<file path="config.mk">
export PLATFORM = asap7
export DESIGN_NAME = eu_dispatch_ctrl
export DESIGN_NICKNAME = d
export VERILOG_FILES = /design/src/rtl/pkg_dtypes.sv /design/src/rtl/eu_dispatch_alloc.sv /design/src/rtl/eu_dispatch_ctrl.sv
export SDC_FILE = /design/constraint.sdc
export NUM_CORES = 1
export LEC_CHECK = 0
export BUFFER_PORTS_ARGS = -buffer_cell BUFx4_ASAP7_75t_R
export CORE_AREA = 1.5 1.5 33.1 33.3
export CORNER = BC
export DETAILED_ROUTE_END_ITERATION = 8
export DIE_AREA = 0 0 34.6 34.8
export PLACE_DENSITY_LB_ADDON = 0.15
export SYNTH_ARGS = -nofsm -noshare
export SYNTH_HDL_FRONTEND = slang
export SYNTH_SLANG_ARGS = --single-unit
</file>
<file path="constraint.sdc">
# times in ps, capacitances in fF
create_clock -name clk -period 3330 [get_ports clk]
set_input_delay 499.5 -clock clk [delete_from_list [all_inputs] [get_ports clk]]
set_output_delay 499.5 -clock clk [all_outputs]
set_load 0.5 [all_outputs]
</file>
<file path="src/rtl/pkg_dtypes.sv">
// Shared front-end datatypes: issue-queue entry payload, EU count and dispatch FSM states.
package pkg_dtypes;

    localparam int unsigned LOG2_NUM_EXEC_UNITS = 2;
    localparam int unsigned NUM_EXEC_UNITS      = 1 << LOG2_NUM_EXEC_UNITS;
    localparam int unsigned CREDIT_W            = 8;

    typedef struct packed {
        logic [7:0] opcode;
        logic [5:0] dst;
        logic [5:0] src1;
        logic [5:0] src2;
        logic [7:0] imm;
    } type_iqueue_entry;

    typedef enum logic [1:0] {
        IDLE     = 2'd0,
        DISPATCH = 2'd1,
        HALT     = 2'd2
    } type_dispatch_ctrl_state;

endpackage

</file>
<file path="src/rtl/eu_dispatch_alloc.sv">
// Combinational lane-ordered credit allocator: grants pending lanes to EUs round-robin,
// stopping at the first pending lane that finds no EU with credit left.
module eu_dispatch_alloc
    import pkg_dtypes::*;
#(
    parameter int unsigned NUM_LANES = 4,
    parameter int unsigned CNT_W     = $clog2(NUM_LANES + 1)
) (
    input  logic [NUM_LANES-1:0]                          pending,
    input  logic [NUM_EXEC_UNITS-1:0][CREDIT_W-1:0]       credit,
    input  logic [LOG2_NUM_EXEC_UNITS-1:0]                rr_ptr,
    output logic [NUM_LANES-1:0]                          grant,
    output logic [NUM_LANES-1:0][LOG2_NUM_EXEC_UNITS-1:0] euidx,
    output logic [NUM_EXEC_UNITS-1:0][CNT_W-1:0]          eu_count,
    output logic [LOG2_NUM_EXEC_UNITS-1:0]                rr_next
);

    logic [NUM_EXEC_UNITS-1:0][CREDIT_W-1:0] avail;
    logic [LOG2_NUM_EXEC_UNITS-1:0]          start;
    logic [LOG2_NUM_EXEC_UNITS-1:0]          cand;
    logic [LOG2_NUM_EXEC_UNITS-1:0]          pick;
    logic                                    found;
    logic                                    blocked;

    // avail tracks credit left after earlier lanes of this same cycle
    always_comb begin
        grant    = '0;
        euidx    = '0;
        eu_count = '0;
        rr_next  = rr_ptr;
        avail    = credit;
        start    = rr_ptr;
        cand     = '0;
        pick     = '0;
        found    = 1'b0;
        blocked  = 1'b0;
        for (int unsigned i = 0; i < NUM_LANES; i++) begin
            found = 1'b0;
            pick  = '0;
            for (int unsigned k = 0; k < NUM_EXEC_UNITS; k++) begin
                cand = start + LOG2_NUM_EXEC_UNITS'(k);
                if (!found && (avail[cand] != '0)) begin
                    found = 1'b1;
                    pick  = cand;
                end
            end
            if (pending[i] && !blocked) begin
                if (found) begin
                    grant[i]        = 1'b1;
                    euidx[i]        = pick;
                    avail[pick]     = avail[pick] - CREDIT_W'(1);
                    eu_count[pick]  = eu_count[pick] + CNT_W'(1);
                    start           = pick + LOG2_NUM_EXEC_UNITS'(1);
                    rr_next         = start;
                end else begin
                    blocked = 1'b1;
                end
            end
        end
    end

endmodule

</file>
<file path="src/rtl/eu_dispatch_ctrl.sv">
// Dispatch scheduler: holds one rename batch and releases it lane-in-order to EU queues under credit control.
// Optional performance counters are built when EU_DISPATCH_PERF_CTR_EN is defined.
module eu_dispatch_ctrl
    import pkg_dtypes::*;
#(
    parameter int unsigned NUM_PARALLEL_INSTR_DISPATCHES = 4,
    parameter int unsigned EU_CREDITS                    = 16
) (
    input  logic                                                               clk,
    input  logic                                                               reset_n,
    input  type_iqueue_entry [NUM_PARALLEL_INSTR_DISPATCHES-1:0]               batch_instr_i,
    input  logic [NUM_PARALLEL_INSTR_DISPATCHES-1:0]                           batch_lane_valid_i,
    input  logic                                                               batch_valid_i,
    output logic                                                               batch_ready_o,
    input  logic                                                               flush_i,
    input  logic [NUM_EXEC_UNITS-1:0]                                          eu_issue_i,
    input  logic [NUM_EXEC_UNITS-1:0]                                          eu_full_i,
    output type_iqueue_entry [NUM_PARALLEL_INSTR_DISPATCHES-1:0]               dispatched_instr_o,
    output logic [NUM_PARALLEL_INSTR_DISPATCHES-1:0]                           dispatched_instr_valid_o,
    output logic [NUM_PARALLEL_INSTR_DISPATCHES-1:0][LOG2_NUM_EXEC_UNITS-1:0]  dispatched_instr_alloc_euidx_o,
`ifdef EU_DISPATCH_PERF_CTR_EN
    output logic                                                               overflow_err_o,
    output logic [31:0]                                                        perf_stall_cycles_o,
    output logic [31:0]                                                        perf_dispatched_o
`else
    output logic                                                               overflow_err_o
`endif
);

    localparam int unsigned N     = NUM_PARALLEL_INSTR_DISPATCHES;
    localparam int unsigned CNT_W = $clog2(N + 1);
    localparam logic [CREDIT_W-1:0] CREDIT_INIT = CREDIT_W'(EU_CREDITS);

    type_dispatch_ctrl_state state, state_next;
    logic [N-1:0]                            pending, pending_next;
    type_iqueue_entry [N-1:0]                batch, batch_next;
    logic [LOG2_NUM_EXEC_UNITS-1:0]          rr_ptr, rr_ptr_next, rr_alloc;
    logic [NUM_EXEC_UNITS-1:0][CREDIT_W-1:0] credit, credit_next;
    logic [N-1:0]                            grant;
    logic [N-1:0][LOG2_NUM_EXEC_UNITS-1:0]   alloc_euidx;
    logic [NUM_EXEC_UNITS-1:0][CNT_W-1:0]    eu_count;
    logic                                    dispatch_en;
    logic                                    all_grant;
    logic                                    accept;
    logic                                    err_set;

    eu_dispatch_alloc #(
        .NUM_LANES (N),
        .CNT_W     (CNT_W)
    ) u_alloc (
        .pending  (pending),
        .credit   (credit),
        .rr_ptr   (rr_ptr),
        .grant    (grant),
        .euidx    (alloc_euidx),
        .eu_count (eu_count),
        .rr_next  (rr_alloc)
    );

    // flush suppresses this cycle's grants so credits only see eu_issue_i
    assign dispatch_en = (state == DISPATCH) && !flush_i;
    assign all_grant   = (grant == pending);
    assign accept      = batch_valid_i && batch_ready_o;

    always_ff @(posedge clk or negedge reset_n) begin
        if (!reset_n) begin
            state          <= IDLE;
            pending        <= '0;
            batch          <= '0;
            rr_ptr         <= '0;
            credit         <= {NUM_EXEC_UNITS{CREDIT_INIT}};
            overflow_err_o <= 1'b0;
        end else begin
            state          <= state_next;
            pending        <= pending_next;
            batch          <= batch_next;
            rr_ptr         <= rr_ptr_next;
            credit         <= credit_next;
            overflow_err_o <= overflow_err_o | err_set;
        end
    end

    // Next state plus credit/pending bookkeeping; HALT freezes everything until reset
    always_comb begin
        state_next   = state;
        pending_next = pending;
        batch_next   = batch;
        rr_ptr_next  = rr_ptr;
        credit_next  = credit;
        err_set      = 1'b0;
        if (state != HALT) begin
            for (int unsigned e = 0; e < NUM_EXEC_UNITS; e++) begin
                if (eu_issue_i[e] && (credit[e] == CREDIT_INIT) && !(dispatch_en && (eu_count[e] != '0))) begin
                    err_set = 1'b1;
                end else begin
                    credit_next[e] = credit[e]
                                   - (dispatch_en ? CREDIT_W'(eu_count[e]) : CREDIT_W'(0))
                                   + CREDIT_W'(eu_issue_i[e]);
                end
                if (eu_full_i[e] && dispatch_en && (eu_count[e] != '0)) begin
                    err_set = 1'b1;
                end
            end
            if (dispatch_en && (grant != '0)) begin
                rr_ptr_next = rr_alloc;
            end
            if (err_set) begin
                state_next = HALT;
            end else if (flush_i) begin
                pending_next = '0;
                state_next   = IDLE;
            end else begin
                if (state == DISPATCH) begin
                    pending_next = pending & ~grant;
                end
                if (accept) begin
                    batch_next   = batch_instr_i;
                    pending_next = batch_lane_valid_i;
                end
                state_next = (pending_next != '0) ? DISPATCH : IDLE;
            end
        end
    end

    // Bus and handshake decode from registered state
    always_comb begin
        batch_ready_o                  = 1'b0;
        dispatched_instr_o             = '0;
        dispatched_instr_valid_o       = '0;
        dispatched_instr_alloc_euidx_o = '0;
        case (state)
            IDLE:     batch_ready_o = !flush_i;
            DISPATCH: batch_ready_o = !flush_i && all_grant;
            default:  batch_ready_o = 1'b0;
        endcase
        for (int unsigned l = 0; l < N; l++) begin
            if (dispatch_en && grant[l]) begin
                dispatched_instr_valid_o[l]       = 1'b1;
                dispatched_instr_o[l]             = batch[l];
                dispatched_instr_alloc_euidx_o[l] = alloc_euidx[l];
            end
        end
    end

`ifdef EU_DISPATCH_PERF_CTR_EN
    always_ff @(posedge clk or negedge reset_n) begin
        if (!reset_n) begin
            perf_stall_cycles_o <= '0;
            perf_dispatched_o   <= '0;
        end else begin
            if ((state == DISPATCH) && (pending != '0) && (dispatched_instr_valid_o == '0)) begin
                perf_stall_cycles_o <= perf_stall_cycles_o + 32'd1;
            end
            perf_dispatched_o <= perf_dispatched_o + 32'($countones(dispatched_instr_valid_o));
        end
    end
`endif

endmodule

</file>
==> results of run 1 <==
==> state kept, by name, summed over array words and instances (netlist names) <==
name and count:
state 2, batch 136, pending 4, rr_ptr 2
credit 32, overflow_err_o 1
==> synthesized netlist by cell type (2+ instances only) <==
| master | count |
|---|---|
| AO21x1 | 138 |
| OR2x2 | 26 |
| AND4x2 | 2 |
| OA33x2 | 3 |
| AOI21x1 | 37 |
| AND3x1 | 89 |
| BUFx2 | 89 |
| XNOR2x2 | 33 |
| AND3x2 | 2 |
| XOR2x2 | 8 |
| BUFx4f | 10 |
| AOI22x1 | 11 |
| AND5x1 | 15 |
| OR5x1 | 6 |
| OAI21x1 | 38 |
| AOI221x1 | 5 |
| OR4x1 | 37 |
| AND2x2 | 118 |
| NOR3x1 | 11 |
| BUFx6f | 12 |
| OA21x2 | 207 |
| BUFx3 | 19 |
| INVx1 | 80 |
| DFFASRHQNx1 | 177 |
| NAND2x1 | 237 |
| NAND3x1 | 17 |
| AO32x1 | 8 |
| AOI211x1 | 26 |
| AND4x1 | 68 |
| AO211x2 | 23 |
| FAx1 | 8 |
| OR3x1 | 72 |
| AO221x1 | 16 |
| AND5x2 | 2 |
| AO22x1 | 10 |
| OAI22x1 | 3 |
| NOR2x1 | 196 |
| AO31x2 | 17 |
| OA211x2 | 42 |
| OA31x2 | 18 |
| OA22x2 | 3 |
==> per-stage QoR <==
| step | utilization, % | setup slack, ps | hold slack (ps) | total power, mW | cell area, um2 |
|---|---|---|---|---|---|
| 6_report | 29.4 | 1519 | 43.6 | 0.847 | 293 |
| 5_1_grt | 29.4 | 1487 | 45.4 | 0.874 | 293 |
| 4_1_cts | 29.4 | 1534 | 44.0 | 0.844 | 293 |
| 3_5_place_dp | 28.5 | 1614 | 43.8 | 0.746 | 284 |
| 3_3_place_gp | 28.5 | 1630 | 43.3 | 0.746 | 284 |
| 2_1_floorplan | - | 1856 | 41.1 | 0.682 | 255 |
==> placed cells by master, fill, tap and decap left out, types with 16 or more instances in the layout <==
cell type	netlist	layout
OAI21x1	38	38
NOR2x1	196	196
OR3x1	72	72
NAND2x1	237	237
OR4x1	37	36
TIEHIx1	1	177
AND2x2	118	118
AND4x1	68	68
BUFx4	0	301
AO21x1	138	138
DFFASRHQNx1	177	177
OA211x2	42	42
AO31x2	17	17
AOI21x1	37	37
INVx1	80	80
AOI211x1	26	26
AND3x1	89	89
OA31x2	18	18
BUFx16f	0	16
OR2x2	26	26
XNOR2x2	33	33
NAND3x1	17	17
OA21x2	207	207
AO221x1	16	16
AO211x2	23	23
==> layer usage <==
| metal | part of all wire [%] | wire length [um] |
|---|---|---|
| M3 | 44 | 3710 |
| M7 | 0 | 0 |
| M6 | 0.012 | 1 |
| M2 | 40 | 3400 |
| M5 | 3.0 | 255 |
| M4 | 12 | 1050 |
==> path summary, 6_finish.rpt <==
| check | startpoint | end | slack (ps) |
|---|---|---|---|
| max | rr_ptr[0] | dispatched_instr_o[120] | 1519 |
| min | pending[2] | pending[2] | 44 |
| max reg2reg | rr_ptr[0] | batch[102] | 1610 |
| min reg2reg | pending[2] | pending[2] | 44 |
| max in group asynchronous | reset_n | credit[28] | 2724 |
| min in group asynchronous | reset_n | batch[21] | 425 |
==> final cells by class <==
type                    count  area (um2)  share of cell area (%)
clock inverters            15        3.65                    1.24
tie cells                 177        7.74                    2.64
multi-input cells        1558         166                    56.5
inverters                  81        3.56                    1.21
flip-flops and latches    177        67.1                    22.9
repair buffers            311        31.7                    10.8
clock buffers              17        5.31                    1.81
well taps                 293        8.54                    2.91
==> power by group <==
group	total (mW)	leakage, nW	switching [mW]	internal [mW]
Clock	0.0949	6.96	0.0432	0.0517
Combinational	0.570	140	0.317	0.253
Sequential	0.182	21.6	0.0502	0.132
==> critical path: cells and delay by family, from the launching register on <==
family | cells | cell delay (ps)
flip-flops | 1 | 79
AND/OR/NAND/NOR | 12 | 442
buffers and inverters | 3 | 118
XOR/XNOR | 1 | 34
AO/OA/AOI/OAI | 17 | 528
==> logic make-up after synthesis <==
| logic type | share of synthesized area [%] |
|---|---|
| adder cells (fa/ha/maj) | 0.660 |
| AO/OA/AOI/OAI | 29.8 |
| AND/OR/NAND/NOR | 33.8 |
| flip-flops | 27.1 |
| buffers and inverters | 6.01 |
| XOR/XNOR | 2.66 |
| other | 0.0177 |
==> impl_metrics.yaml, run 1 <==
run_status:
  status: "complete, but fails checks"
  violations: "max-slew violations"
setup_path:
  rr_worst_depth: 39
  crit_type: "flop to output port"
  cp.arrival_ps: 1311
  cp.required_ps: 2831
  critPathMaxFanout: 34
  slowest_stage: "NOR2x1"
  max_stage_delay_ps: 91
  cp-start-kind: "flop"
  end_kind: "output port"
  cp_common_cell: "OA211x2"
grt:
  grtUsagem3_pct: 14.7
  grt_max_degree: 116
  overflow: 0
  grtUsagem4_pct: 4.53
  use_m2_pct: 19.0
  grt-busiest-layer: "M2"
  grt_pass1_vias: 18300
  grt_pass1_wl_um: 12000
  track_usage_pct: 8.15
die:
  die_h_um: 34.8
  num_rows: 117
  ioPinCount: 302
  dieArea_um2: 1200
  start_util_pct: 24.9
  core_area_um2: 996
  die_w_um: 34.6
cts:
  clock_path_buffers: 2
  clk_pin_slew_ps: 14
  hold_buffers: 0
  cts.sinks: 177
  cts_tree: "built"
  cts_buffers: 17
  postCtsSetupBuffers: 0
  root_buffer: "BUFx8"
  cts_resized: 0
  clk_latency_ps: 74
  htree_levels: 4
power_and_ir_drop:
  irDropWorstVdd_uv: 712
  leakage_nw: 169
  p_per_area_nw_per_um2: 2890
detailed_routing:
  drt-pass1-iter-count: 4
  wirelength_um: 8410
  drc: 0
  wl_per_cell_um: 3.20
  num_vias: 21100
  final_antenna_net_count: 0
  viasPerCell: 8.03
  drt_iter0_drc: 438
synthesis:
  async_reset_ff_share_pct: 100
  ys_top_cells_by_area: "DFFASRHQNx1, OA21x2, NAND2x1"
  yosys.area.top_type_share_pct: 27.1
  ys_seq_area_share_pct: 27.1
  synth.avg_cell_area_um2: 0.127
  synth_cells: 1948
  synth_ff_type: "DFFASRHQNx1"
  synth_area_leader_cell: "DFFASRHQNx1"
  netlist_area_um2: 248
  ys_seq_elements: 177
  ys_types: 50
  yosys_warnings: 1
timing:
  layout_min_cycle_time_ps: 1811
  clock.fmax_mhz: 552
  setup_viol: 0
  worst-slew-pin-transition_ps: 393
  slew_viol_final: 58
  fin_setup_tns_ps: 0
  slew_headroom_pct: -22.9
  report.final.hold_viol_count: 0
  rsz0062_at_grt: "false"
  period_share_pct: 54.4
  finalClockSkew_ps: 16.7
final_layout:
  stdcell_count: 2629
  drive_above_1_share_pct: 36.6
  num_antenna_cells: 0
  syn2layout_area_growth_pct: 18.4
  nets: 2483
  nFillCells: 4630
min_path:
  whs_path_depth: 1
  min_path_type: "flop to flop"
placement:
  dp_hpwl_um: 6640
  dp.cells: 2597
  portBuffers: 301
  globalplace.congestion: 0.615
job:
  cap_violations: 0
No activity file was read; power rests on OpenSTA's default activity.
==> run 2: changes to the inputs <==
==> constraint.sdc (replaced) <==
# times in ps, capacitances in fF
create_clock -name clk -period 1660 [get_ports clk]
set_input_delay 249 -clock clk [delete_from_list [all_inputs] [get_ports clk]]
set_output_delay 249 -clock clk [all_outputs]
set_load 0.5 [all_outputs]
==> run 2 against run 1 <==
Compared with the run above: the run now ends clean; largest power group unchanged; critical path depth is the same; register-to-register slack lost 1500 ps; hold slack lost 0.15 ps; sequential share of layout area shrank 0.10 points; worst setup slack lost 1400 ps; design area grew 0.45%.
==> impl_metrics.yaml, run 2 (synthesis results as in run 1) <==
run_status:
  status: "complete, no violations"
final_layout:
  layout_common_cells: "BUFx4, NAND2x1, OA21x2"
  num_antenna_cells: 0
  reg_top3: "batch x136, credit x32, pending x4"
  nFillCells: 4674
  top_register: "batch"
  nets: 2488
  largest_reg_flops: 136
  fin_area_um2: 295
  syn2layout_area_growth_pct: 18.9
  drive_above_1_share_pct: 36.7
  stdcell_count: 2634
  final_common_cell: "BUFx4"
timing:
  setup_slack_ps: 79.1
  clock.fmax_mhz: 633
  slew_headroom_pct: 35.3
  worst-slew-pin-transition_ps: 207
  finalClockSkew_ps: 18.6
  report.final.hold_viol_count: 0
  rsz0062_at_grt: "false"
  fin_setup_tns_ps: 0
  slew_viol_final: 0
  layout_min_cycle_time_ps: 1581
  period_share_pct: 95.2
  whs_ps: 43.5
  setup_viol: 0
cts:
  htree_levels: 4
  clk_pin_slew_ps: 15
  postCtsSetupBuffers: 0
  cts_resized: 0
  root_buffer: "BUFx8"
  clock_path_buffers: 2
  cts.sinks: 177
  clk_latency_ps: 76
  hold_buffers: 0
  cts_buffers: 17
  cts_tree: "built"
placement:
  placedInstanceArea_um2: 285
  globalplace.congestion: 0.615
  preCtsSetupSlack_ps: 148
  dp.cells: 2602
  portBuffers: 301
  dp_hpwl_um: 6640
setup_path:
  max_stage_delay_ps: 90
  crit_type: "flop to output port"
  rrSetupSlack_ps: 102
  critPathMaxFanout: 28
  cp_common_cell: "OA211x2"
  cp.arrival_ps: 1332
  r2r_end: "batch[31]"
  slowest_stage: "NOR2x1"
  cp.required_ps: 1411
  rr_worst_depth: 39
  r2r_start: "rr_ptr[0]"
  cp-start-kind: "flop"
  end_kind: "output port"
detailed_routing:
  viasPerCell: 7.97
  num_vias: 21000
  drc: 0
  wl_per_cell_um: 3.18
  drt_iter0_drc: 504
  final_antenna_net_count: 0
  drt-pass1-iter-count: 4
  wirelength_um: 8390
grt:
  grt_max_degree: 101
  track_usage_pct: 8.10
  grt_pass1_vias: 18300
  grt_pass1_wl_um: 11900
  overflow: 0
min_path:
  min_path_type: "flop to flop"
  whs_path_depth: 1
  hp-start: "pending[3]"
  worstHoldEndpoint: "pending[3]"
power_and_ir_drop:
  irDropWorstVdd_uv: 1620
  leakage_nw: 170
  p_per_area_nw_per_um2: 5780
die:
  num_rows: 117
  dieArea_um2: 1200
  start_util_pct: 24.9
  die_w_um: 34.6
  core_area_um2: 996
  die_h_um: 34.8
  ioPinCount: 302
job:
  cap_violations: 0
run 2: area by class of cell:
class	count	area, um2	share of cell area (%)
multi-input combinational	1558	166	56.2
inverter	81	3.56	1.21
sequential	177	67.1	22.8
timing repair buffer	316	32.2	10.9
clock buffer	17	5.31	1.80
tap	293	8.54	2.90
clock inverter	15	4.46	1.51
tie	177	7.74	2.63
run 2: per-stage QoR:
stage / util [%] / power (mW)
final: 29.6 / 1.70
after global routing: 29.6 / 1.76
after CTS: 29.6 / 1.70
after detailed placement: 28.6 / 1.49
after global placement: 28.6 / 1.50
after floorplan: - / 1.37
run 2: critical path: cells and delay by family (launching register included):
kind                   cells  cell delay [ps]
AO/OA/AOI/OAI             17              530
XOR/XNOR                   1               34
buffers and inverters      3              107
flip-flops                 1               79
AND/OR/NAND/NOR           12              469
run 2: worst max path at each step:
stage	slack, ps	start	end	cells past startpoint
after floorplan	406	credit[18]	credit[21]	48
after global placement	164	rr_ptr[0]	credit[21]	40
after detailed placement	148	rr_ptr[0]	credit[21]	40
after CTS	100	credit[11]	dispatched_instr_o[102]	34
after global routing	29	rr_ptr[0]	dispatched_instr_o[102]	33
final	79	rr_ptr[0]	dispatched_instr_o[115]	33
run 2: routing by layer:
layer	track usage, %	part of all wire (%)	up-vias	wire length [um]
M7	0	0	-	0
M5	1.80	3.0	6	254
M6	0	0	0	0
M4	5.53	15	222	1250
M1	-	-	7520	-
M3	14.7	44	1470	3720
M2	17.9	38	11800	3160
run 2: where the power goes:
| part | switching [mW] | internal, mW | total (mW) |
|---|---|---|---|
| Clock | 0.0923 | 0.105 | 0.198 |
| Sequential | 0.0978 | 0.264 | 0.362 |
| Combinational | 0.635 | 0.506 | 1.14 |
==> run 3: changes to the inputs <==
--- a/config.mk
+++ b/config.mk
@@ -5,11 +5,11 @@
 export SDC_FILE = /design/constraint.sdc
 export NUM_CORES = 1
 export LEC_CHECK = 0
-export BUFFER_PORTS_ARGS = -buffer_cell BUFx4_ASAP7_75t_R
-export CORE_AREA = 1.5 1.5 33.1 33.3
+export BUFFER_PORTS_ARGS = -buffer_cell BUFx2_ASAP7_75t_R
+export CORE_AREA = 1.5 1.5 23.3 23.5
 export CORNER = BC
 export DETAILED_ROUTE_END_ITERATION = 8
-export DIE_AREA = 0 0 34.6 34.8
+export DIE_AREA = 0 0 24.8 25
 export PLACE_DENSITY_LB_ADDON = 0.15
 export SYNTH_ARGS = -nofsm -noshare
 export SYNTH_HDL_FRONTEND = slang
==> run 3 against run 2 <==
Compared with the run above: via count up 0.92%; core utilization up 29 points; die area down 49%; total power down 1.5%; clock-buffer cell count unchanged; largest power group unchanged.
==> impl_metrics.yaml, run 3 (synthesis results as in run 1) <==
setup_path:
  crit_type: "flop to flop"
  r2r_end: "batch[24]"
  cp.arrival_ps: 1626
  slowest_stage: "NOR2x1"
  worstSetupStartpoint: "rr_ptr[0]"
  end_kind: "flop"
  rrSetupSlack_ps: 83
  max_stage_delay_ps: 86
  cp-start-kind: "flop"
  critPathMaxFanout: 101
  rr_worst_depth: 39
  r2r_start: "rr_ptr[0]"
  cp.required_ps: 1709
min_path:
  min_path_type: "flop to flop"
  worstHoldEndpoint: "pending[3]"
  whs_path_depth: 1
  hp-start: "pending[3]"
power_and_ir_drop:
  p_total_mw: 1.68
  p_per_area_nw_per_um2: 5970
  leakage_nw: 158
  irDropWorstVdd_uv: 2610
timing:
  setup_slack_ps: 82.8
  setup_viol: 0
  report.final.hold_viol_count: 0
  finalClockSkew_ps: 17.9
  layout_min_cycle_time_ps: 1577
  slew_viol_final: 0
  period_share_pct: 95.0
  clock.fmax_mhz: 634
  worst-slew-pin-transition_ps: 257
  rsz0062_at_grt: "false"
  fin_setup_tns_ps: 0
  slew_headroom_pct: 19.5
grt:
  grt_max_degree: 115
  track_usage_pct: 13.6
  grt_pass1_vias: 18500
  overflow: 0
  grt_pass1_wl_um: 10700
detailed_routing:
  wirelength_um: 7190
  wl_m3_um: 3280
  wl_m2_um: 2390
  drt-pass1-iter-count: 4
  final_antenna_net_count: 0
  wl_per_cell_um: 2.88
  drc: 0
  viasPerCell: 8.48
  drt_iter0_drc: 571
  num_vias: 21200
  dr_wl_m4_um: 1180
final_layout:
  drive_above_1_share_pct: 36.6
  nets: 2483
  reg_top3: "batch x136, credit x32, pending x4"
  largest_reg_flops: 136
  final_util_pct: 59.0
  top_register: "batch"
  layout_common_cells: "BUFx2, NAND2x1, OA21x2"
  num_antenna_cells: 0
  syn2layout_area_growth_pct: 13.3
  final_common_cell: "BUFx2"
die:
  die_h_um: 25
  die_w_um: 24.8
  start_util_pct: 52.0
  ioPinCount: 302
  num_rows: 81
  dieArea_um2: 620
  core_area_um2: 476
placement:
  preCtsSetupSlack_ps: 163
  dp_hpwl_um: 5630
  portBuffers: 301
  globalplace.congestion: 0.664
cts:
  clk_pin_slew_ps: 13
  htree_levels: 4
  hold_buffers: 0
  cts.sinks: 177
  cts_buffers: 17
  root_buffer: "BUFx8"
  clk_latency_ps: 72
  clock_path_buffers: 2
  cts_resized: 0
  cts_tree: "built"
  postCtsSetupBuffers: 0
run_status:
  status: "complete, no violations"
job:
  cap_violations: 0
==> run 3: cell types whose count changed in the layout (fill, tap and decap cells not counted), sizes merged <==
cell and delta:
BUF -5, CKINVDC -3, INV +3
==> run 3: how the worst max path moves through the flow <==
stage	to	slack [ps]	depth (start not counted)
finish	batch[24]	83	39
floorplan	credit[21]	406	48
global placement	credit[21]	188	40
detailed placement	credit[21]	163	40
global route	batch[106]	61	40
CTS	dispatched_instr_o[106]	131	33
==> run 3: report_power, final <==
group          switching (mW)  internal (mW)  leakage (nW)  total [mW]
combinational           0.627          0.496           130        1.12
sequential             0.0991          0.265          21.6       0.364
clock                  0.0859          0.104          6.96       0.189
==> run 3: metal layers <==
metal  vias to the layer above  share of wire (%)  GRT usage (%)
M2                       11600                 33           29.7
M1                        7510                  -              -
M7                           -              0.083          0.100
M6                           4              0.014         0.0196
M5                          10                4.8           3.99
M3                        1817                 46           25.5
M4                         288                 16           7.74
==> run 3: final cells by class <==
cell class	instances	area, um2
flip-flops and latches	177	67.1
clock inverters	15	3.62
repair buffers	311	23.0
clock buffers	17	5.31
inverters	81	3.56
tie cells	177	7.74
fillers	2550	195
well taps	162	4.72
multi-input cells	1558	166
==> run 3: per-stage QoR <==
stage / instance area [um2] / instances / hold slack [ps]
final: 281 / 2498 / 42.9
after global routing: 281 / 2498 / 44.5
after CTS: 281 / 2498 / 43.0
after detailed placement: 272 / 2466 / 42.9
after global placement: 272 / 2466 / 42.5
after floorplan: 255 / 2124 / 41.1
==> run 3: worst max-delay path: cells and delay by family, from the launching register on <==
| kind | cells | cell delay, ps |
|---|---|---|
| compound gates | 19 | 635 |
| buf+inv | 2 | 86 |
| flops | 1 | 78 |
| simple gates | 18 | 653 |
